This run uses the ASAP7 PDK with modified .lib files. The gates' delay, capacitance and power values were changed, so the results differ from those of the original ASAP7. The other PDK files (.lef, .gds, wire RC) are unchanged.

File: config.mk
export PLATFORM = asap7
export DESIGN_NAME = bram_window_reader_flat
export DESIGN_NICKNAME = d
export VERILOG_FILES = /design/src/rtl/bram_window_reader_if.sv /design/src/rtl/bram_window_reader.sv /design/src/flat_wrapper.sv
export SDC_FILE = /design/constraint.sdc
export NUM_CORES = 1
export LEC_CHECK = 0
export ABC_AREA = 1
export BC_NLDM_LIB_FILES = /design/modified/asap7sc7p5t_AO_RVT_FF_nldm_211120.lib /design/modified/asap7sc7p5t_INVBUF_RVT_FF_nldm_220122.lib /design/modified/asap7sc7p5t_OA_RVT_FF_nldm_211120.lib /design/modified/asap7sc7p5t_SIMPLE_RVT_FF_nldm_211120.lib /design/modified/asap7sc7p5t_SEQ_RVT_FF_nldm_220123.lib
export BUFFER_PORTS_ARGS = -buffer_cell BUFx2_ASAP7_75t_R
export CORE_MARGIN = 1
export CORE_UTILIZATION = 50
export CORNER = BC
export DETAILED_ROUTE_END_ITERATION = 12
export HOLD_SLACK_MARGIN = 8.0
export PLACE_DENSITY = 0.73
export SLEW_MARGIN = 20
export SYNTH_ARGS = -nofsm -noshare
export SYNTH_HDL_FRONTEND = slang
export SYNTH_SLANG_ARGS = --single-unit
export TNS_END_PERCENT = 5
File: constraint.sdc
# times in ps, capacitances in fF
create_clock -name clk -period 815 [get_ports clk]
set_input_delay 81.5 -clock clk [delete_from_list [all_inputs] [get_ports clk]]
set_output_delay 81.5 -clock clk [all_outputs]
set_load 10 [all_outputs]
File: src/rtl/bram_window_reader_if.sv
// Window output channel of bram_window_reader: 3x3 pixel window, centre address and edge flag,
// with a valid/ready handshake. The reader drives the master side, the consumer the slave side.
interface bram_window_reader_if #(
    parameter int unsigned ADDR_WIDTH = 16,
    parameter int unsigned PIX_WIDTH  = 24
);
    logic [9*PIX_WIDTH-1:0] win_data;
    logic                   win_edge;
    logic                   win_valid;
    logic                   win_ready;
    logic [ADDR_WIDTH-1:0]  win_addr;

    modport master (output win_data, win_edge, win_valid, win_addr, input win_ready);
    modport slave  (input win_data, win_edge, win_valid, win_addr, output win_ready);
endinterface

File: src/rtl/bram_window_reader.sv
// Raster-scan 3x3 window fetcher over a BRAM-resident image; edge pixels return the centre only.
// Optional macro WIN_STALL_CNT_EN adds a saturating count of consumer-stall cycles (stall_cnt).
module bram_window_reader #(
    parameter int unsigned WIDTH      = 205,
    parameter int unsigned HEIGHT     = 308,
    parameter int unsigned ADDR_WIDTH = 16,
    parameter int unsigned COL_WIDTH  = 8,
    parameter int unsigned NB_COL     = 3
) (
    input  logic                         clk,
    input  logic                         rst_n,
    input  logic                         start,
    output logic [ADDR_WIDTH-1:0]        bram_addr,
    output logic                         bram_re,
    input  logic [NB_COL*COL_WIDTH-1:0]  bram_do,
    bram_window_reader_if.master         win,
    output logic                         busy,
    output logic                         done
`ifdef WIN_STALL_CNT_EN
    ,
    output logic [31:0]                  stall_cnt
`endif
);
    localparam int unsigned PIX_W  = NB_COL * COL_WIDTH;
    localparam int unsigned WIN_W  = 9 * PIX_W;
    localparam int unsigned ROW_W  = (HEIGHT > 1) ? $clog2(HEIGHT) : 1;
    localparam int unsigned COL_W  = (WIDTH > 1) ? $clog2(WIDTH) : 1;
    localparam int unsigned SLOT_W = 4;

    localparam logic [SLOT_W-1:0]     SLOT_CTR  = SLOT_W'(4);
    localparam logic [SLOT_W-1:0]     SLOT_LAST = SLOT_W'(8);
    localparam logic [ADDR_WIDTH-1:0] LAST_ADDR = ADDR_WIDTH'(WIDTH * HEIGHT - 1);

    typedef enum logic [1:0] {
        S_IDLE,
        S_FETCH,
        S_EMIT,
        S_DONE
    } state_t;

    state_t                  state_q, state_d;
    logic [ROW_W-1:0]        row_q, row_d;
    logic [COL_W-1:0]        col_q, col_d;
    logic [ADDR_WIDTH-1:0]   ctr_q, ctr_d;
    logic [SLOT_W-1:0]       slot_q, slot_d;
    logic                    cap_en_q, cap_en_d;
    logic [SLOT_W-1:0]       cap_slot_q, cap_slot_d;
    logic                    re_q, re_d;
    logic [ADDR_WIDTH-1:0]   addr_q, addr_d;
    logic [WIN_W-1:0]        data_q, data_d;
    logic                    edge_q, edge_d;
    logic                    valid_q, valid_d;
    logic [ADDR_WIDTH-1:0]   waddr_q, waddr_d;
    logic                    busy_q, busy_d;
    logic                    done_q, done_d;

    logic [ROW_W-1:0]        inc_row;
    logic [COL_W-1:0]        inc_col;
    logic                    load_pix;
    logic                    lp_edge;
    logic [ROW_W-1:0]        lp_row;
    logic [COL_W-1:0]        lp_col;
    logic [ADDR_WIDTH-1:0]   lp_ctr;

    // Neighbour address for slot s (row-major tl..br) around centre c.
    function automatic logic [ADDR_WIDTH-1:0] nbr_addr(input logic [ADDR_WIDTH-1:0] c,
                                                       input logic [SLOT_W-1:0]     s);
        logic [1:0] r;
        logic [1:0] q;
        r = 2'(s / SLOT_W'(3));
        q = 2'(s % SLOT_W'(3));
        return c - ADDR_WIDTH'(WIDTH) - ADDR_WIDTH'(1)
                 + ADDR_WIDTH'(r) * ADDR_WIDTH'(WIDTH) + ADDR_WIDTH'(q);
    endfunction

    function automatic logic is_edge(input logic [ROW_W-1:0] r, input logic [COL_W-1:0] c);
        return (r == '0) || (r == ROW_W'(HEIGHT - 1)) || (c == '0) || (c == COL_W'(WIDTH - 1));
    endfunction

    // Raster successor of the current pixel.
    always_comb begin
        inc_col = col_q + COL_W'(1);
        inc_row = row_q;
        if (col_q == COL_W'(WIDTH - 1)) begin
            inc_col = '0;
            inc_row = row_q + ROW_W'(1);
        end
    end

    always_comb begin
        state_d    = state_q;
        row_d      = row_q;
        col_d      = col_q;
        ctr_d      = ctr_q;
        slot_d     = slot_q;
        cap_en_d   = re_q;
        cap_slot_d = slot_q;
        re_d       = 1'b0;
        addr_d     = addr_q;
        data_d     = data_q;
        edge_d     = edge_q;
        valid_d    = valid_q;
        waddr_d    = waddr_q;
        done_d     = 1'b0;
        load_pix   = 1'b0;
        lp_edge    = 1'b0;
        lp_row     = '0;
        lp_col     = '0;
        lp_ctr     = '0;

        case (state_q)
            S_IDLE: begin
                if (start) begin
                    load_pix = 1'b1;
                    state_d  = S_FETCH;
                end
            end
            S_FETCH: begin
                if (re_q && !edge_q && (slot_q != SLOT_LAST)) begin
                    re_d   = 1'b1;
                    slot_d = slot_q + SLOT_W'(1);
                    addr_d = nbr_addr(ctr_q, slot_q + SLOT_W'(1));
                end
                for (int k = 0; k < 9; k++) begin
                    if (cap_en_q && (cap_slot_q == SLOT_W'(k))) begin
                        data_d[k*PIX_W +: PIX_W] = bram_do;
                    end
                end
                // Last capture lands: slot 8 for interior pixels, the centre slot for edges.
                if (cap_en_q && (edge_q || (cap_slot_q == SLOT_LAST))) begin
                    state_d = S_EMIT;
                    valid_d = 1'b1;
                end
            end
            S_EMIT: begin
                if (valid_q && win.win_ready) begin
                    valid_d = 1'b0;
                    if (ctr_q == LAST_ADDR) begin
                        state_d = S_DONE;
                        done_d  = 1'b1;
                    end else begin
                        load_pix = 1'b1;
                        lp_row   = inc_row;
                        lp_col   = inc_col;
                        lp_ctr   = ctr_q + ADDR_WIDTH'(1);
                        state_d  = S_FETCH;
                    end
                end
            end
            S_DONE: begin
                state_d = S_IDLE;
            end
            default: begin
                state_d = S_IDLE;
            end
        endcase

        // Entering FETCH for a new pixel: first read goes out on the entry cycle.
        if (load_pix) begin
            lp_edge = is_edge(lp_row, lp_col);
            row_d   = lp_row;
            col_d   = lp_col;
            ctr_d   = lp_ctr;
            edge_d  = lp_edge;
            data_d  = '0;
            waddr_d = lp_ctr;
            re_d    = 1'b1;
            slot_d  = lp_edge ? SLOT_CTR : '0;
            addr_d  = lp_edge ? lp_ctr : nbr_addr(lp_ctr, '0);
        end

        busy_d = (state_d == S_FETCH) || (state_d == S_EMIT);
    end

    always_ff @(posedge clk or negedge rst_n) begin
        if (!rst_n) begin
            state_q    <= S_IDLE;
            row_q      <= '0;
            col_q      <= '0;
            ctr_q      <= '0;
            slot_q     <= '0;
            cap_en_q   <= 1'b0;
            cap_slot_q <= '0;
            re_q       <= 1'b0;
            addr_q     <= '0;
            data_q     <= '0;
            edge_q     <= 1'b0;
            valid_q    <= 1'b0;
            waddr_q    <= '0;
            busy_q     <= 1'b0;
            done_q     <= 1'b0;
        end else begin
            state_q    <= state_d;
            row_q      <= row_d;
            col_q      <= col_d;
            ctr_q      <= ctr_d;
            slot_q     <= slot_d;
            cap_en_q   <= cap_en_d;
            cap_slot_q <= cap_slot_d;
            re_q       <= re_d;
            addr_q     <= addr_d;
            data_q     <= data_d;
            edge_q     <= edge_d;
            valid_q    <= valid_d;
            waddr_q    <= waddr_d;
            busy_q     <= busy_d;
            done_q     <= done_d;
        end
    end

    assign bram_addr     = addr_q;
    assign bram_re       = re_q;
    assign win.win_data  = data_q;
    assign win.win_edge  = edge_q;
    assign win.win_valid = valid_q;
    assign win.win_addr  = waddr_q;
    assign busy          = busy_q;
    assign done          = done_q;

`ifdef WIN_STALL_CNT_EN
    logic [31:0] stall_q;

    // Cycles a window waited on the consumer; restarts with each accepted scan start.
    always_ff @(posedge clk or negedge rst_n) begin
        if (!rst_n) begin
            stall_q <= '0;
        end else if ((state_q == S_IDLE) && start) begin
            stall_q <= '0;
        end else if (valid_q && !win.win_ready && (stall_q != '1)) begin
            stall_q <= stall_q + 32'(1);
        end
    end

    assign stall_cnt = stall_q;
`endif

endmodule
File: src/flat_wrapper.sv
// flat-port wrapper written by rule: the top's interface ports become plain ports
module bram_window_reader_flat 
#(
    parameter int unsigned WIDTH      = 205,
    parameter int unsigned HEIGHT     = 308,
    parameter int unsigned ADDR_WIDTH = 16,
    parameter int unsigned COL_WIDTH  = 8,
    parameter int unsigned NB_COL     = 3
)
  (clk, rst_n, start, bram_addr, bram_re, bram_do, busy, done, win_win_data, win_win_edge, win_win_valid, win_win_addr, win_win_ready);
  bram_window_reader_if #(.ADDR_WIDTH(ADDR_WIDTH)) win_i ();
  input  logic clk;
  input  logic rst_n;
  input  logic start;
  output logic [ADDR_WIDTH-1:0] bram_addr;
  output logic bram_re;
  input  logic [NB_COL*COL_WIDTH-1:0] bram_do;
  output logic busy;
  output logic done;
  output wire logic [$bits(win_i.win_data)-1:0] win_win_data;
  output wire logic [$bits(win_i.win_edge)-1:0] win_win_edge;
  output wire logic [$bits(win_i.win_valid)-1:0] win_win_valid;
  output wire logic [$bits(win_i.win_addr)-1:0] win_win_addr;
  input wire logic [$bits(win_i.win_ready)-1:0] win_win_ready;
  assign win_win_data = win_i.win_data;
  assign win_win_edge = win_i.win_edge;
  assign win_win_valid = win_i.win_valid;
  assign win_win_addr = win_i.win_addr;
  assign win_i.win_ready = win_win_ready;
  bram_window_reader #(.WIDTH(WIDTH), .HEIGHT(HEIGHT), .ADDR_WIDTH(ADDR_WIDTH), .COL_WIDTH(COL_WIDTH), .NB_COL(NB_COL)) u_core (.clk(clk), .rst_n(rst_n), .start(start), .bram_addr(bram_addr), .bram_re(bram_re), .bram_do(bram_do), .win(win_i), .busy(busy), .done(done));
endmodule
File: asap7_excerpts/config.mk
# Excerpt of asap7/config.mk
# The design's config.mk overrides what is set with ?=.
export DONT_USE_CELLS          = *x1p*_ASAP7* *xp*_ASAP7*
export DONT_USE_CELLS          += SDF* ICG*
export IO_PLACER_H             ?= M4
export IO_PLACER_V             ?= M5
export PLACE_DENSITY ?= 0.60
export MIN_ROUTING_LAYER       ?= M2
export MIN_CLK_ROUTING_LAYER   ?= M4
export MAX_ROUTING_LAYER       ?= M7
File: asap7_excerpts/tech.lef
# Excerpt of asap7/lef/asap7_tech_1x_201209.lef
LAYER M2
  TYPE ROUTING ;
  DIRECTION HORIZONTAL ;
  WIDTH 0.018 ;
  PITCH 0.045 0.036 ;
END M2
LAYER M3
  TYPE ROUTING ;
  DIRECTION VERTICAL ;
  PITCH 0.036 ;
  WIDTH 0.018 ;
END M3
LAYER M4
  TYPE ROUTING ;
  DIRECTION HORIZONTAL ;
  PITCH 0.048 ;
  WIDTH 0.024 ;
END M4
LAYER M5
  TYPE ROUTING ;
  DIRECTION VERTICAL ;
  PITCH 0.048 ;
  WIDTH 0.024 ;
END M5
LAYER M6
  TYPE ROUTING ;
  DIRECTION HORIZONTAL ;
  PITCH 0.064 ;
  WIDTH 0.032 ;
END M6
LAYER M7
  TYPE ROUTING ;
  DIRECTION VERTICAL ;
  PITCH 0.064 ;
  WIDTH 0.032 ;
  TYPE ROUTING ;
  DIRECTION VERTICAL ;
END M7
# Excerpt of asap7/lef/asap7sc7p5t_28_R_1x_220121a.lef
SITE asap7sc7p5t
  CLASS CORE ;
  SIZE 0.054 BY 0.270 ;
END asap7sc7p5t
File: asap7_excerpts/setRC.tcl
# Excerpt of asap7/setRC.tcl
# kohm/um and fF/um, for estimates until the routed wires are extracted.
set_layer_rc -layer M2 -resistance 4.62311E-02 -capacitance 1.84542E-01
set_layer_rc -layer M3 -resistance 3.63251E-02 -capacitance 1.53955E-01
set_layer_rc -layer M4 -resistance 2.03083E-02 -capacitance 1.89434E-01
set_layer_rc -layer M5 -resistance 1.93005E-02 -capacitance 1.71593E-01
set_layer_rc -layer M6 -resistance 1.18619E-02 -capacitance 1.76146E-01
set_layer_rc -layer M7 -resistance 1.25311E-02 -capacitance 1.47030E-01
set_wire_rc -signal -resistance 3.23151E-02 -capacitance 1.73323E-01
set_wire_rc -clock -resistance 5.13971E-02 -capacitance 1.44549E-01
File: asap7_excerpts/modified/cells.lib
/* Modified .lib (not the original ASAP7 values) */
/* Excerpt of the modified library that the flow read. Cells: for some kinds of gate, the type with
   the most instances after synthesis. Some cells of the worst setup path after synthesis are
   included. Some of that path's arcs have their delay table, with only the index points near the
   path's slews and loads. Where several tables fit an arc's edges, the slowest sets its delay;
   tables that set no delay on this path are left out. The other tables are samples, cut to their
   first index points. Units and nominal conditions, the same in each file, are given once.
   Everything else is left out. */
/* /design/modified/asap7sc7p5t_AO_RVT_FF_nldm_211120.lib (modified) */
library (asap7sc7p5t_AO_RVT_FF_nldm_211120) {
  delay_model : table_lookup;
  capacitive_load_unit (1,ff);
  leakage_power_unit : "1pW";
  time_unit : "1ps";
  voltage_unit : "1V";
  input_threshold_pct_fall : 50;
  input_threshold_pct_rise : 50;
  nom_voltage : 0.77;
  output_threshold_pct_fall : 50;
  output_threshold_pct_rise : 50;
  slew_lower_threshold_pct_fall : 10;
  slew_lower_threshold_pct_rise : 10;
  slew_upper_threshold_pct_fall : 90;
  slew_upper_threshold_pct_rise : 90;
  lu_table_template (delay_template_7x7_x1) {
    variable_1 : input_net_transition;
    variable_2 : total_output_net_capacitance;
  }
  power_lut_template (power_template_7x7_x1) {
    variable_1 : input_transition_time;
    variable_2 : total_output_net_capacitance;
  }
  cell (AO21x1_ASAP7_75t_R) {
    area : 0.08748;
    leakage_power () {
      value : 146.807;
    }
    pin (Y) {
      direction : output;
      function : "(A1 * A2) + (B)";
      internal_power () {
        related_pin : "B";
        when : "(!A1 * !A2)";
        rise_power (power_template_7x7_x1) {
          index_1 ("5, 10, 20");
          index_2 ("0.72, 1.44");
          values ( \
            "0.174388, 0.182592", \
            "0.166015, 0.172766", \
            "0.161112, 0.167231" \
          );
        }
      }
    }
    pin (A1) {
      direction : input;
      capacitance : 0.837011;
      rise_capacitance : 0.837011;
      fall_capacitance : 0.825656;
    }
    pin (A2) {
      direction : input;
      capacitance : 0.856134;
      rise_capacitance : 0.856134;
      fall_capacitance : 0.855901;
    }
    pin (B) {
      direction : input;
      capacitance : 0.856525;
      rise_capacitance : 0.846204;
      fall_capacitance : 0.856525;
    }
  }
  cell (AOI21x1_ASAP7_75t_R) {
    area : 0.11664;
    pin (Y) {
      direction : output;
      function : "(!A1 * !B) + (!A2 * !B)";
      timing () {
        related_pin : "A2";
        timing_sense : negative_unate;
        timing_type : combinational;
        cell_fall (delay_template_7x7_x1) {
          index_1 ("10, 20, 40");
          index_2 ("0.36, 0.72");
          values ( \
            "4.50691, 5.12756", \
            "5.38623, 6.11018", \
            "6.51728, 7.42042" \
          );
        }
      }
    }
    pin (A1) {
      direction : input;
      capacitance : 1.67372;
      rise_capacitance : 1.65143;
      fall_capacitance : 1.67372;
    }
    pin (A2) {
      direction : input;
      capacitance : 1.47119;
      rise_capacitance : 1.46993;
      fall_capacitance : 1.47119;
    }
    pin (B) {
      direction : input;
      capacitance : 1.67619;
      rise_capacitance : 1.67619;
      fall_capacitance : 1.67283;
    }
  }
}
/* /design/modified/asap7sc7p5t_INVBUF_RVT_FF_nldm_220122.lib (modified) */
library (asap7sc7p5t_INVBUF_RVT_FF_nldm_211120) {
  lu_table_template (delay_template_7x7_x1) {
    variable_1 : input_net_transition;
    variable_2 : total_output_net_capacitance;
  }
  cell (BUFx2_ASAP7_75t_R) {
    area : 0.0729;
    leakage_power () {
      value : 184.395;
    }
    pin (Y) {
      direction : output;
      function : "A";
    }
    pin (A) {
      direction : input;
      capacitance : 0.611665;
      rise_capacitance : 0.611665;
      fall_capacitance : 0.611308;
    }
  }
  cell (BUFx6f_ASAP7_75t_R) {
    area : 0.1458;
    pin (Y) {
      direction : output;
      function : "A";
      timing () {
        related_pin : "A";
        timing_sense : positive_unate;
        timing_type : combinational;
        cell_fall (delay_template_7x7_x1) {
          index_1 ("40, 80");
          index_2 ("5.76, 11.52, 23.04");
          values ( \
            "16.0389, 18.0525, 21.5698", \
            "20.5426, 22.7081, 26.3485" \
          );
        }
      }
    }
    pin (A) {
      direction : input;
      capacitance : 1.41315;
      rise_capacitance : 1.41315;
      fall_capacitance : 1.4094;
    }
  }
  cell (INVx1_ASAP7_75t_R) {
    area : 0.04374;
    leakage_power () {
      value : 95.2393;
    }
    pin (Y) {
      direction : output;
      function : "!A";
      timing () {
        related_pin : "A";
        timing_sense : negative_unate;
        timing_type : combinational;
        cell_fall (delay_template_7x7_x1) {
          index_1 ("5, 10, 20, 40, 80");
          index_2 ("1.44, 2.88");
          values ( \
            "7.14424, 10.8969", \
            "8.88912, 12.7341", \
            "11.3794, 16.082", \
            "14.5787, 20.9376", \
            "18.508, 26.9035" \
          );
        }
      }
    }
    pin (A) {
      direction : input;
      capacitance : 0.957202;
      rise_capacitance : 0.957149;
      fall_capacitance : 0.957202;
    }
  }
}
/* /design/modified/asap7sc7p5t_OA_RVT_FF_nldm_211120.lib (modified) */
library (asap7sc7p5t_OA_RVT_FF_nldm_211120) {
  lu_table_template (delay_template_7x7_x1) {
    variable_1 : input_net_transition;
    variable_2 : total_output_net_capacitance;
  }
  cell (OAI21x1_ASAP7_75t_R) {
    area : 0.11664;
    leakage_power () {
      value : 197.801;
    }
    pin (Y) {
      direction : output;
      function : "(!A1 * !A2) + (!B)";
      timing () {
        related_pin : "A1";
        timing_sense : negative_unate;
        timing_type : combinational;
        cell_rise (delay_template_7x7_x1) {
          index_1 ("10, 20");
          index_2 ("1.44, 2.88");
          values ( \
            "9.69355, 12.9657", \
            "12.2976, 15.8026" \
          );
        }
      }
    }
    pin (A1) {
      direction : input;
      capacitance : 1.52423;
      rise_capacitance : 1.52423;
      fall_capacitance : 1.50665;
    }
    pin (A2) {
      direction : input;
      capacitance : 1.32707;
      rise_capacitance : 1.32546;
      fall_capacitance : 1.32707;
    }
    pin (B) {
      direction : input;
      capacitance : 1.69603;
      rise_capacitance : 1.69527;
      fall_capacitance : 1.69603;
    }
  }
}
/* /design/modified/asap7sc7p5t_SIMPLE_RVT_FF_nldm_211120.lib (modified) */
library (asap7sc7p5t_SIMPLE_RVT_FF_nldm_250407) {
  lu_table_template (delay_template_7x7) {
    variable_1 : input_net_transition;
    variable_2 : total_output_net_capacitance;
  }
  power_lut_template (power_template_7x7) {
    variable_1 : input_transition_time;
    variable_2 : total_output_net_capacitance;
  }
  cell (AND2x2_ASAP7_75t_R) {
    area : 0.08748;
    pin (Y) {
      direction : output;
      function : "(A * B)";
      timing () {
        related_pin : "A";
        timing_sense : positive_unate;
        timing_type : combinational;
        cell_fall (delay_template_7x7) {
          index_1 ("5, 10");
          index_2 ("1.44, 2.88, 5.76");
          values ( \
            "11.0917, 12.7838, 15.6602", \
            "12.3673, 14.0596, 16.9394" \
          );
        }
      }
    }
    pin (A) {
      direction : input;
      capacitance : 0.605114;
      rise_capacitance : 0.605114;
      fall_capacitance : 0.593033;
    }
    pin (B) {
      direction : input;
      capacitance : 0.617402;
      rise_capacitance : 0.616469;
      fall_capacitance : 0.617402;
    }
  }
  cell (AND3x1_ASAP7_75t_R) {
    area : 0.08748;
    cell_leakage_power : 183.13;
    leakage_power () {
      value : 183.13;
    }
    pin (Y) {
      direction : output;
      function : "(A * B * C)";
      internal_power () {
        related_pin : "C";
        rise_power (power_template_7x7) {
          index_1 ("5, 10");
          index_2 ("0.72, 1.44");
          values ( \
            "0.554051, 0.569097", \
            "0.537714, 0.552598" \
          );
        }
      }
    }
    pin (A) {
      direction : input;
      capacitance : 0.699055;
      rise_capacitance : 0.698092;
      fall_capacitance : 0.699055;
    }
    pin (B) {
      direction : input;
      capacitance : 0.655318;
      rise_capacitance : 0.655318;
      fall_capacitance : 0.643365;
    }
    pin (C) {
      direction : input;
      capacitance : 0.690596;
      rise_capacitance : 0.690596;
      fall_capacitance : 0.677821;
    }
  }
  cell (FAx1_ASAP7_75t_R) {
    area : 0.20412;
    cell_leakage_power : 212.328;
    leakage_power () {
      value : 212.328;
    }
    pin (CON) {
      direction : output;
      function : "(!A * !B) + (!A * !CI) + (!B * !CI)";
    }
    pin (SN) {
      direction : output;
      function : "(A * B * !CI) + (A * !B * CI) + (!A * B * CI) + (!A * !B * !CI)";
      timing () {
        related_pin : "CI";
        timing_sense : positive_unate;
        timing_type : combinational;
        when : "(A * !B)";
        cell_rise (delay_template_7x7) {
          index_1 ("10, 20, 40, 80");
          index_2 ("0.72, 1.44");
          values ( \
            "25.3476, 33.7908", \
            "27.8419, 36.4733", \
            "31.7043, 41.2221", \
            "37.1599, 48.0003" \
          );
        }
      }
    }
    pin (A) {
      direction : input;
      capacitance : 2.26804;
      rise_capacitance : 2.26804;
      fall_capacitance : 2.26595;
    }
    pin (B) {
      direction : input;
      capacitance : 2.4886;
      rise_capacitance : 2.48497;
      fall_capacitance : 2.4886;
    }
    pin (CI) {
      direction : input;
      capacitance : 1.83293;
      rise_capacitance : 1.83043;
      fall_capacitance : 1.83293;
    }
  }
  cell (NAND2x1_ASAP7_75t_R) {
    area : 0.08748;
    cell_leakage_power : 167.952;
    leakage_power () {
      value : 167.952;
    }
    pin (Y) {
      direction : output;
      function : "(!A) + (!B)";
      timing () {
        related_pin : "B";
        timing_sense : negative_unate;
        timing_type : combinational;
        cell_rise (delay_template_7x7) {
          index_1 ("10, 20, 40");
          index_2 ("0.72, 1.44, 2.88");
          values ( \
            "7.41368, 9.42057, 13.1957", \
            "9.54389, 12.198, 16.4016", \
            "12.6632, 16.1405, 21.659" \
          );
        }
      }
    }
    pin (A) {
      direction : input;
      capacitance : 1.39188;
      rise_capacitance : 1.39188;
      fall_capacitance : 1.34845;
    }
    pin (B) {
      direction : input;
      capacitance : 1.39391;
      rise_capacitance : 1.39183;
      fall_capacitance : 1.39391;
    }
  }
  cell (NOR2x1_ASAP7_75t_R) {
    area : 0.08748;
    cell_leakage_power : 61.4697;
    leakage_power () {
      value : 61.4697;
    }
    pin (Y) {
      direction : output;
      function : "(!A * !B)";
      timing () {
        related_pin : "A";
        timing_sense : negative_unate;
        timing_type : combinational;
        cell_rise (delay_template_7x7) {
          index_1 ("5, 10, 20");
          index_2 ("0.72, 1.44");
          values ( \
            "6.24663, 7.9858", \
            "7.36866, 9.16334", \
            "8.8142, 10.9539" \
          );
        }
      }
    }
    pin (A) {
      direction : input;
      capacitance : 1.52522;
      rise_capacitance : 1.47385;
      fall_capacitance : 1.52522;
    }
    pin (B) {
      direction : input;
      capacitance : 1.54587;
      rise_capacitance : 1.54587;
      fall_capacitance : 1.54312;
    }
  }
  cell (OR4x1_ASAP7_75t_R) {
    area : 0.10206;
    cell_leakage_power : 135.897;
    leakage_power () {
      value : 135.897;
    }
    pin (Y) {
      direction : output;
      function : "(A) + (B) + (C) + (D)";
      timing () {
        related_pin : "A";
        timing_sense : positive_unate;
        timing_type : combinational;
        cell_rise (delay_template_7x7) {
          index_1 ("5, 10");
          index_2 ("0.72, 1.44");
          values ( \
            "7.65252, 9.23256", \
            "8.74593, 10.3279" \
          );
        }
      }
    }
    pin (A) {
      direction : input;
      capacitance : 0.65693;
      rise_capacitance : 0.65693;
      fall_capacitance : 0.65538;
    }
    pin (B) {
      direction : input;
      capacitance : 0.613645;
      rise_capacitance : 0.602144;
      fall_capacitance : 0.613645;
    }
    pin (C) {
      direction : input;
      capacitance : 0.612334;
      rise_capacitance : 0.599666;
      fall_capacitance : 0.612334;
    }
    pin (D) {
      direction : input;
      capacitance : 0.630443;
      rise_capacitance : 0.61667;
      fall_capacitance : 0.630443;
    }
  }
  cell (TIEHIx1_ASAP7_75t_R) {
    area : 0.04374;
    cell_leakage_power : 1.47889;
    leakage_power () {
      value : 1.47889;
    }
    pin (H) {
      direction : output;
      function : "1";
    }
  }
  cell (XOR2x1_ASAP7_75t_R) {
    area : 0.17496;
    pin (Y) {
      direction : output;
      function : "(A * !B) + (!A * B)";
      timing () {
        related_pin : "A";
        timing_sense : positive_unate;
        timing_type : combinational;
        when : "!B";
        cell_fall (delay_template_7x7) {
          index_1 ("5, 10");
          index_2 ("1.44, 2.88, 5.76");
          values ( \
            "18.4376, 20.9366, 25.1663", \
            "19.6146, 22.1229, 26.361" \
          );
        }
      }
    }
    pin (A) {
      direction : input;
      capacitance : 1.61543;
      rise_capacitance : 1.61543;
      fall_capacitance : 1.60331;
    }
    pin (B) {
      direction : input;
      capacitance : 1.61207;
      rise_capacitance : 1.61207;
      fall_capacitance : 1.55374;
    }
  }
  cell (XOR2x2_ASAP7_75t_R) {
    area : 0.16038;
    cell_leakage_power : 258.661;
    leakage_power () {
      value : 258.661;
    }
    pin (Y) {
      direction : output;
      function : "(A * !B) + (!A * B)";
    }
    pin (A) {
      direction : input;
      capacitance : 0.946035;
      rise_capacitance : 0.872783;
      fall_capacitance : 0.946035;
    }
    pin (B) {
      direction : input;
      capacitance : 1.02765;
      rise_capacitance : 1.02765;
      fall_capacitance : 1.02144;
    }
  }
}
/* /design/modified/asap7sc7p5t_SEQ_RVT_FF_nldm_220123.lib (modified) */
library (asap7sc7p5t_SEQ_RVT_FF_nldm_220123) {
  lu_table_template (delay_template_7x7) {
    variable_1 : input_net_transition;
    variable_2 : total_output_net_capacitance;
  }
  power_lut_template (passive_power_template_7x1) {
    variable_1 : input_transition_time;
  }
  cell (DFFASRHQNx1_ASAP7_75t_R) {
    area : 0.37908;
    leakage_power () {
      value : 282.193;
    }
    pin (QN) {
      direction : output;
      function : "IQN";
      timing () {
        related_pin : "CLK";
        timing_sense : non_unate;
        timing_type : rising_edge;
        cell_fall (delay_template_7x7) {
          index_1 ("5, 10, 20");
          index_2 ("2.88, 5.76");
          values ( \
            "56.1079, 67.6679", \
            "57.9534, 69.5099", \
            "61.3189, 72.876" \
          );
        }
      }
    }
    pin (CLK) {
      direction : input;
      capacitance : 0.568562;
      rise_capacitance : 0.568562;
      fall_capacitance : 0.568343;
      internal_power () {
        when : "(!D * !RESETN * !SETN * !QN)";
        rise_power (passive_power_template_7x1) {
          index_1 ("5, 10");
          values ( \
            "0.44823, 0.441744" \
          );
        }
      }
    }
    pin (D) {
      direction : input;
      capacitance : 0.704475;
      rise_capacitance : 0.704475;
      fall_capacitance : 0.701177;
    }
    pin (RESETN) {
      direction : input;
      capacitance : 0.907287;
      rise_capacitance : 0.907287;
      fall_capacitance : 0.904342;
    }
    pin (SETN) {
      direction : input;
      capacitance : 1.31584;
      rise_capacitance : 1.31318;
      fall_capacitance : 1.31584;
    }
    ff (IQN,IQNN) {
      clear : "!SETN";
      clocked_on : "CLK";
      next_state : "!D";
      preset : "!RESETN";
    }
  }
}
(results with the modified .lib)
== Word-level counts from Yosys, hierarchy flattened ==
Index checks and enable logic that the tools add are counted.

* Add/subtract/negate cells: 10
* Multipliers: 1
* Divide/modulo/power cells: 2
* Equal/unequal tests: 20
* Mux-type cells: 48
* Reduce and logical (&&, ||, !) cells: 46

{| class="wikitable"
|+ Operators with widths
! cell !! number
|-
| $mux W216 || 2
|-
| $mux W24 || 9
|-
| $mux W16 || 7
|-
| $mux W9 || 4
|-
| $mux W8 || 4
|-
| $sub A16 B1 Y16 const B || 2
|-
| $sub A16 B8 Y16 const B || 2
|-
| $reduce_bool A2 Y1 || 12
|-
| $reduce_and A2 Y1 || 10
|-
| $add A16 B1 Y16 const B || 1
|-
| $add A16 B10 Y16 || 1
|-
| $add A16 B2 Y16 || 1
|-
| $eq A16 B16 Y1 const B || 1
|-
| $eq A4 B3 Y1 const B || 4
|-
| $eq A8 B8 Y1 const B || 2
|-
| $logic_and A1 B1 Y1 || 13
|-
| $mux W4 || 3
|-
| $mux W1 || 11
|-
| $mul A2 B8 Y10 const B || 1
|-
| $add A9 B1 Y9 const B || 1
|-
| $eq A9 B9 Y1 const B || 1
|-
| $logic_not A9 Y1 || 1
|-
| $add A8 B1 Y8 const B || 1
|-
| $eq A4 B2 Y1 const B || 2
|-
| other kinds (19) || 31
|}

* Register bits: 281
* Bits of input ports: 28
* Output and inout port bits: 253
* Logic and storage cells: 149

== Longest topological paths before layout ==
* Word-level depth: 11
* Depth in mapped cells: 25
* Mapped depth without buffers: 24

== Worst setup path after synthesis ==
OpenSTA, ideal clock, no wires.

* Path kind: register to register
* Start: register u_core.slot_q[0], in the netlist u_core.cap_slot_d[0]
* End: register u_core.addr_q[9], in the netlist u_core.bram_addr[9]
* Setup time: 17.7 ps
* Arrival: 432.4 ps
* Data required time: 797.3 ps
* Setup slack: 364.9 ps
* Cell stages (with the launch flop): 24
* Path buffers: 1
* Period minus slack after synthesis: 450.1 ps
* Cell sequence: DFFASRHQNx1 -> BUFx6f -> XOR2x1 -> NAND2x1 -> OAI21x1 -> NAND2x1 -> FAx1 -> INVx1 -> FAx1 -> INVx1 -> FAx1 -> FAx1 -> INVx1 -> FAx1 -> INVx1 -> AO21x1 -> INVx1 -> OAI21x1 -> OAI21x1 -> AOI21x1 -> XOR2x1 -> AOI21x1 -> AND2x2 -> AOI21x1

* Word-level cells in the longest chain between the ends: 8
* Elaborated cells on any way between the ends: 13
* Those cells by class: 3 x add/sub; 1 x mul; 2 x div; 1 x eq/ne; 3 x mux; 3 x reduce/logical

{| class="wikitable"
|+ Ends and longest elaborated chain
! item !! RTL line !! RTL
|-
| from (decl) || bram_window_reader.sv:45 || <nowiki>logic [SLOT_W-1:0] slot_q, slot_d;</nowiki>
|-
| from (signal assigned) || bram_window_reader.sv:197 || <nowiki>slot_q <= slot_d;</nowiki>
|-
| $add A4 B1 Y4 || bram_window_reader.sv:122 || <nowiki>addr_d = nbr_addr(ctr_q, slot_q + SLOT_W'(1));</nowiki>
|-
| $div A4 B2 Y4 || bram_window_reader.sv:70 || <nowiki>r = 2'(s / SLOT_W'(3));</nowiki>
|-
| $mul A2 B8 Y10 || bram_window_reader.sv:73 || <nowiki>+ ADDR_WIDTH'(r) * ADDR_WIDTH'(WIDTH) + ADDR_WIDTH'(q);</nowiki>
|-
| $add A16 B10 Y16 || bram_window_reader.sv:73 ||
|-
| $add A16 B2 Y16 || bram_window_reader.sv:73 ||
|-
| $mux W16 || bram_window_reader.sv:119 || <nowiki>if (re_q && !edge_q && (slot_q != SLOT_LAST)) begin</nowiki>
|-
| $mux W16 || bram_window_reader.sv:111 || <nowiki>case (state_q)</nowiki>
|-
| $mux W16 || bram_window_reader.sv:159 || <nowiki>if (load_pix) begin</nowiki>
|-
| to (signal assigned) || bram_window_reader.sv:201 || <nowiki>addr_q <= addr_d;</nowiki>
|-
| to (decl) || bram_window_reader.sv:49 || <nowiki>logic [ADDR_WIDTH-1:0] addr_q, addr_d;</nowiki>
|}

Parallel ways exist; a longest one is shown, timed or not. The select of a mux whose other input is x is not followed.
A chain may end at the register's enable or synchronous reset.

== Worst setup path in the final report ==
Same ends and word-level chain as after synthesis.

== Cells and area after synthesis, for the excerpt's cell types ==
{| class="wikitable"
|+ Cells by type
! library cell !! number !! total area (µm²)
|-
| INVx1 || 320 || 13.997
|-
| AO21x1 || 286 || 25.019
|-
| DFFASRHQNx1 || 281 || 106.521
|-
| AND3x1 || 264 || 23.095
|-
| AND2x2 || 79 || 6.911
|-
| BUFx2 || 73 || 5.322
|-
| AOI21x1 || 49 || 5.715
|-
| NAND2x1 || 47 || 4.112
|-
| NOR2x1 || 33 || 2.887
|-
| OAI21x1 || 31 || 3.616
|-
| XOR2x2 || 14 || 2.245
|-
| OR4x1 || 11 || 1.123
|-
| FAx1 || 7 || 1.429
|-
| XOR2x1 || 7 || 1.225
|-
| BUFx6f || 7 || 1.021
|-
| TIEHIx1 || 1 || 0.044
|-
| types not in the excerpt (30) || 107 || 12.422
|-
| all cells || 1617 || 216.703
|}

== Cell delays on the worst setup path before layout ==
OpenSTA, ideal clock, no wires.

* Path kind: register to register
* Launch clock arrival: 0.0 ps

{| class="wikitable"
|+ Arcs
! library cell !! arc !! edges !! input slew (ps) !! load (fF) !! arc delay (ps) !! output arrival (ps)
|-
| DFFASRHQNx1 || CLK->QN || rise->fall || 0.0 || 4.36 || 60.2 || 60.2
|-
| BUFx6f || A->Y || fall->fall || 40.6 || 10.24 || 17.7 || 77.9
|-
| XOR2x1 || A->Y || fall->fall || 9.4 || 2.25 || 20.9 || 98.8
|-
| NAND2x1 || B->Y || fall->rise || 15.9 || 1.70 || 11.8 || 110.5
|-
| OAI21x1 || B->Y || rise->fall || 14.8 || 6.58 || 18.7 || 129.2
|-
| NAND2x1 || B->Y || fall->rise || 29.9 || 1.83 || 15.5 || 144.7
|-
| FAx1 || CI->SN || rise->rise || 23.1 || 0.96 || 31.3 || 176.0
|-
| INVx1 || A->Y || rise->fall || 34.6 || 2.49 || 18.0 || 194.1
|-
| FAx1 || B->CON || fall->rise || 22.3 || 0.96 || 20.1 || 214.2
|-
| INVx1 || A->Y || rise->fall || 27.4 || 1.83 || 14.0 || 228.2
|-
| FAx1 || CI->CON || fall->rise || 17.2 || 1.83 || 21.9 || 250.1
|-
| FAx1 || CI->CON || rise->fall || 35.4 || 0.96 || 18.7 || 268.8
|-
| INVx1 || A->Y || fall->rise || 24.6 || 3.22 || 20.5 || 289.3
|-
| FAx1 || CI->CON || rise->fall || 27.3 || 0.96 || 17.0 || 306.3
|-
| INVx1 || A->Y || fall->rise || 34.8 || 1.88 || 18.1 || 324.3
|-
| AO21x1 || A2->Y || rise->rise || 22.2 || 0.96 || 12.6 || 336.9
|-
| INVx1 || A->Y || rise->fall || 7.0 || 1.51 || 8.0 || 345.0
|-
| OAI21x1 || A1->Y || fall->rise || 10.4 || 2.65 || 12.6 || 357.5
|-
| OAI21x1 || B->Y || rise->fall || 18.9 || 5.26 || 17.4 || 375.0
|-
| AOI21x1 || A2->Y || fall->rise || 25.6 || 3.09 || 13.6 || 388.5
|-
| XOR2x1 || A->Y || rise->rise || 24.8 || 1.47 || 20.6 || 409.2
|-
| AOI21x1 || A2->Y || rise->fall || 18.0 || 0.59 || 5.7 || 414.8
|-
| AND2x2 || A->Y || fall->fall || 7.8 || 1.47 || 11.8 || 426.7
|-
| AOI21x1 || A2->Y || fall->rise || 5.5 || 0.70 || 5.7 || 432.4
|}

* Arrival: 432.4 ps
* Data required time: 797.3 ps
* Setup slack: 364.9 ps

(results with the modified .lib)
==> flow_summary_export.csv <==
group,metric,value,unit
cts,cts_buffers,34,
floorplanning,die_x,22.8,um
setup_path,critPathCaptureType,"flop",
cts,cts_resized,0,
pwr,max-vdd-ir-drop,0.00749,V
pwr,pwr_density_cell,16700,nW/um2
setup_path,startpoint_type,"flop",
cts,clk_path_buf_depth,3,
synthesis,syn_avg_cell_area,0.134,um2
synthesis,synthCells,1617,
placed_design,gp_congestion,0.605,
setup_path,crit_type,"reg -> reg",
setup_path,critPathMaxFanout,11,
floorplanning,fp-row-count,76,
routing,wl_per_cell,2.35,um
setup_path,ff2ff_path_depth,22,
grt,grtUsageTotal,12.3,%
cts,cts-root-buf,"BUFx4",
routing,routed_wl,5.43,mm
synthesis,yosysWarnings,1,
floorplanning,dieArea,521,um2
routing,ant_nets,0,
timing,slew_viol_final,0,
cts,cts_setup_buffers,0,
timing,hold_viol,0,
routing,routed_via_density,7.27,
synthesis,ys_types,46,
grt,grt-ovfl-total,0,
timing,rsz0062_at_grt,"no",
routing,drt_iter0_drc,505,
routing,vias,16800,
placed_design,dp_hpwl,3.90,mm
timing,fin_skew,5.44,ps
timing,slew_headroom,16.0,%
routing,firstDrtPassIters,4,
grt,grt_pass1_vias,14800,
synthesis,synth_seq_area_share,49.2,%
cts,htreeDepth,2,
timing,finalSetupViolCount,0,
flow_run,maxCapViolations,0,
cts,path_clk_slew,8,ps
grt,grt_pass1_wl,8.28,mm
routing,drc,0,
timing,tightest_slew,269,ps
floorplanning,start_util,50.8,%
placed_design,io_buffers,280,
synthesis,synthFlopType,"DFFASRHQNx1",
cts,clock_latency,52,ps
setup_path,cp.required,849,ps
cts,cts_hold_buffers,0,
final_layout,syn_to_final_growth,18.5,%
final_layout,antenna_cells,0,
pwr,p_leak,267,nW
synthesis,synth_area,217,um2
final_layout,drive_above_1_share,23.1,%
synthesis,async_reset_ff_share,100,%
timing,min_period_over_period,62.6,%
setup_path,arrival,544,ps
hold_path,hp-class,"in -> async",
cts,cts_tree,"done",
floorplanning,die_h,22.8,um
timing,min_period,510,ps
grt,grt_max_degree,114,
timing,tns,0,ps
final_layout,fin_util,60.2,%
floorplanning,ios,281,
cts,cts_num_sinks,281,
final_layout,final_nets,2169,
timing,timing.fmax,1960,MHz
floorplanning,core-area,427,um2
synthesis,synth-seq-cells,281,
status,status,"finished clean",
[power breakdown]
group          switching [mW]  leakage, nW  internal [mW]
clock                   0.206         15.7          0.352
sequential              0.102         46.2           1.05
combinational            1.57          205           1.01
[placed cells by master, fill, tap and decap left out, types with 33 or more instances in the layout]
cell	synthesis	final
INVx1	320	320
BUFx2	73	288
AO21x1	286	286
DFFASRHQNx1	281	281
TIEHIx1	1	281
AND3x1	264	264
AND2x2	79	79
AOI21x1	49	49
NAND2x1	47	47
NOR2x1	33	33
[state kept, by name, indices dropped and copies added (netlist names)]
signal,count
u_core.win.win_valid,1
u_core.bram_re,1
u_core.done,1
u_core.cap_slot_d,4
u_core.row_q,9
u_core.ctr_q,16
u_core.cap_en_q,1
u_core.busy,1
u_core.win.win_data,216
u_core.state_q,2
u_core.bram_addr,16
u_core.cap_slot_q,4
u_core.win.win_edge,1
u_core.col_q,8
[synthesized netlist by cell type (all sizes together) (2+ instances only)]
library cell,count,area (um2)
AO32,4,0.467
FA,7,1.43
OA21,11,1.12
AND2,85,7.79
AOI21,49,5.72
AOI22,7,1.02
OAI21,31,3.62
BUF,87,6.98
AO31,2,0.467
OR2,8,0.700
DFFASRHQN,281,107
NAND2,51,4.69
OR4,11,1.12
NOR2,36,3.32
OAI22,2,0.292
INV,335,15.0
AND4,7,0.729
XNOR2,3,0.481
NAND3,5,0.802
AOI211,2,0.350
XOR2,21,3.47
AO221,2,0.292
OA22,2,0.292
OR3,7,0.612
AND3,268,23.5
AO21,286,25.0
[cell families (layout without fill, tap and decap cells)]
family | count (synthesis) | in the layout | share of synthesized area [%]
AND/OR/NAND/NOR | 481 | 481 | 20.2
adder cells (fa/ha/maj) | 7 | 7 | 0.659
buffers and inverters | 422 | 680 | 10.1
flip-flops | 281 | 281 | 49.2
other | 1 | 281 | 0.0202
AO/OA/AOI/OAI | 401 | 401 | 18.0
XOR/XNOR | 24 | 24 | 1.82
[through the flow]
step | area, um2 | power [mW] | hold slack [ps] | std cells | setup slack [ps]
2_1_floorplan | 229 | 3.31 | 44.1 | 1897 | 365
3_3_place_gp | 248 | 3.71 | 44.9 | 2248 | 314
3_5_place_dp | 248 | 3.72 | 45.3 | 2250 | 309
4_1_cts | 257 | 4.28 | 33.3 | 2307 | 307
5_1_grt | 257 | 4.37 | 26.1 | 2307 | 283
6_report | 257 | 4.28 | 25.9 | 2307 | 305
[final timing paths]
kind	startpoint	to	slack, ps
min in group clk	u_core.row_q[1]$_DFFE_PN0P_	u_core.row_q[1]$_DFFE_PN0P_	45
setup / recovery	u_core.cap_slot_d[0]$_DFFE_PN0P_	u_core.bram_addr[9]$_DFFE_PN0P_	305
hold / removal	rst_n	u_core.win.win_data[20]$_DFFE_PN0P_	26
setup reg to reg	u_core.cap_slot_d[0]$_DFFE_PN0P_	u_core.bram_addr[9]$_DFFE_PN0P_	305
hold reg to reg	u_core.row_q[1]$_DFFE_PN0P_	u_core.row_q[1]$_DFFE_PN0P_	45
max in group asynchronous	rst_n	u_core.win.win_data[37]$_DFFE_PN0P_	572
[cell type report]
class / count / area [um2]
inverter: 335 / 15.0
multi-input combinational: 913 / 88.2
clock buffer: 53 / 8.43
tie: 281 / 12.3
fill: 2338 / 170
timing repair buffer: 288 / 21.7
tap: 152 / 4.43
clock inverter: 4 / 0.233
sequential: 281 / 107
[per-layer routing]
| metal | global-route usage, % | vias to the layer above | part of all wire [%] | wire length, um |
|---|---|---|---|---|
| M1 | - | 5931 | - | - |
| M2 | 29.6 | 9218 | 35 | 1880 |
| M3 | 24.5 | 1396 | 49 | 2650 |
| M4 | 3.12 | 216 | 13 | 701 |
| M5 | 3.07 | 2 | 3.5 | 188 |
| M6 | 0 | 0 | 0.018 | 1 |
| M7 | 0 | - | 0 | 0 |
[worst max-delay path: stages (launching register included)]
cell,delay [ps]
DFFASRHQNx1,94
XOR2x1,36
NAND2x1,16
OAI21x1,21
NAND2x1,17
FAx1,34
INVx1,19
FAx1,22
INVx1,15
FAx1,23
FAx1,19
INVx1,21
FAx1,18
INVx1,19
AO21x1,13
INVx1,8
OAI21x1,13
OAI21x1,18
AOI21x1,15
XOR2x1,22
AOI21x1,6
AND2x2,16
AOI21x1,6
Power figures use the tool's default switching activity.
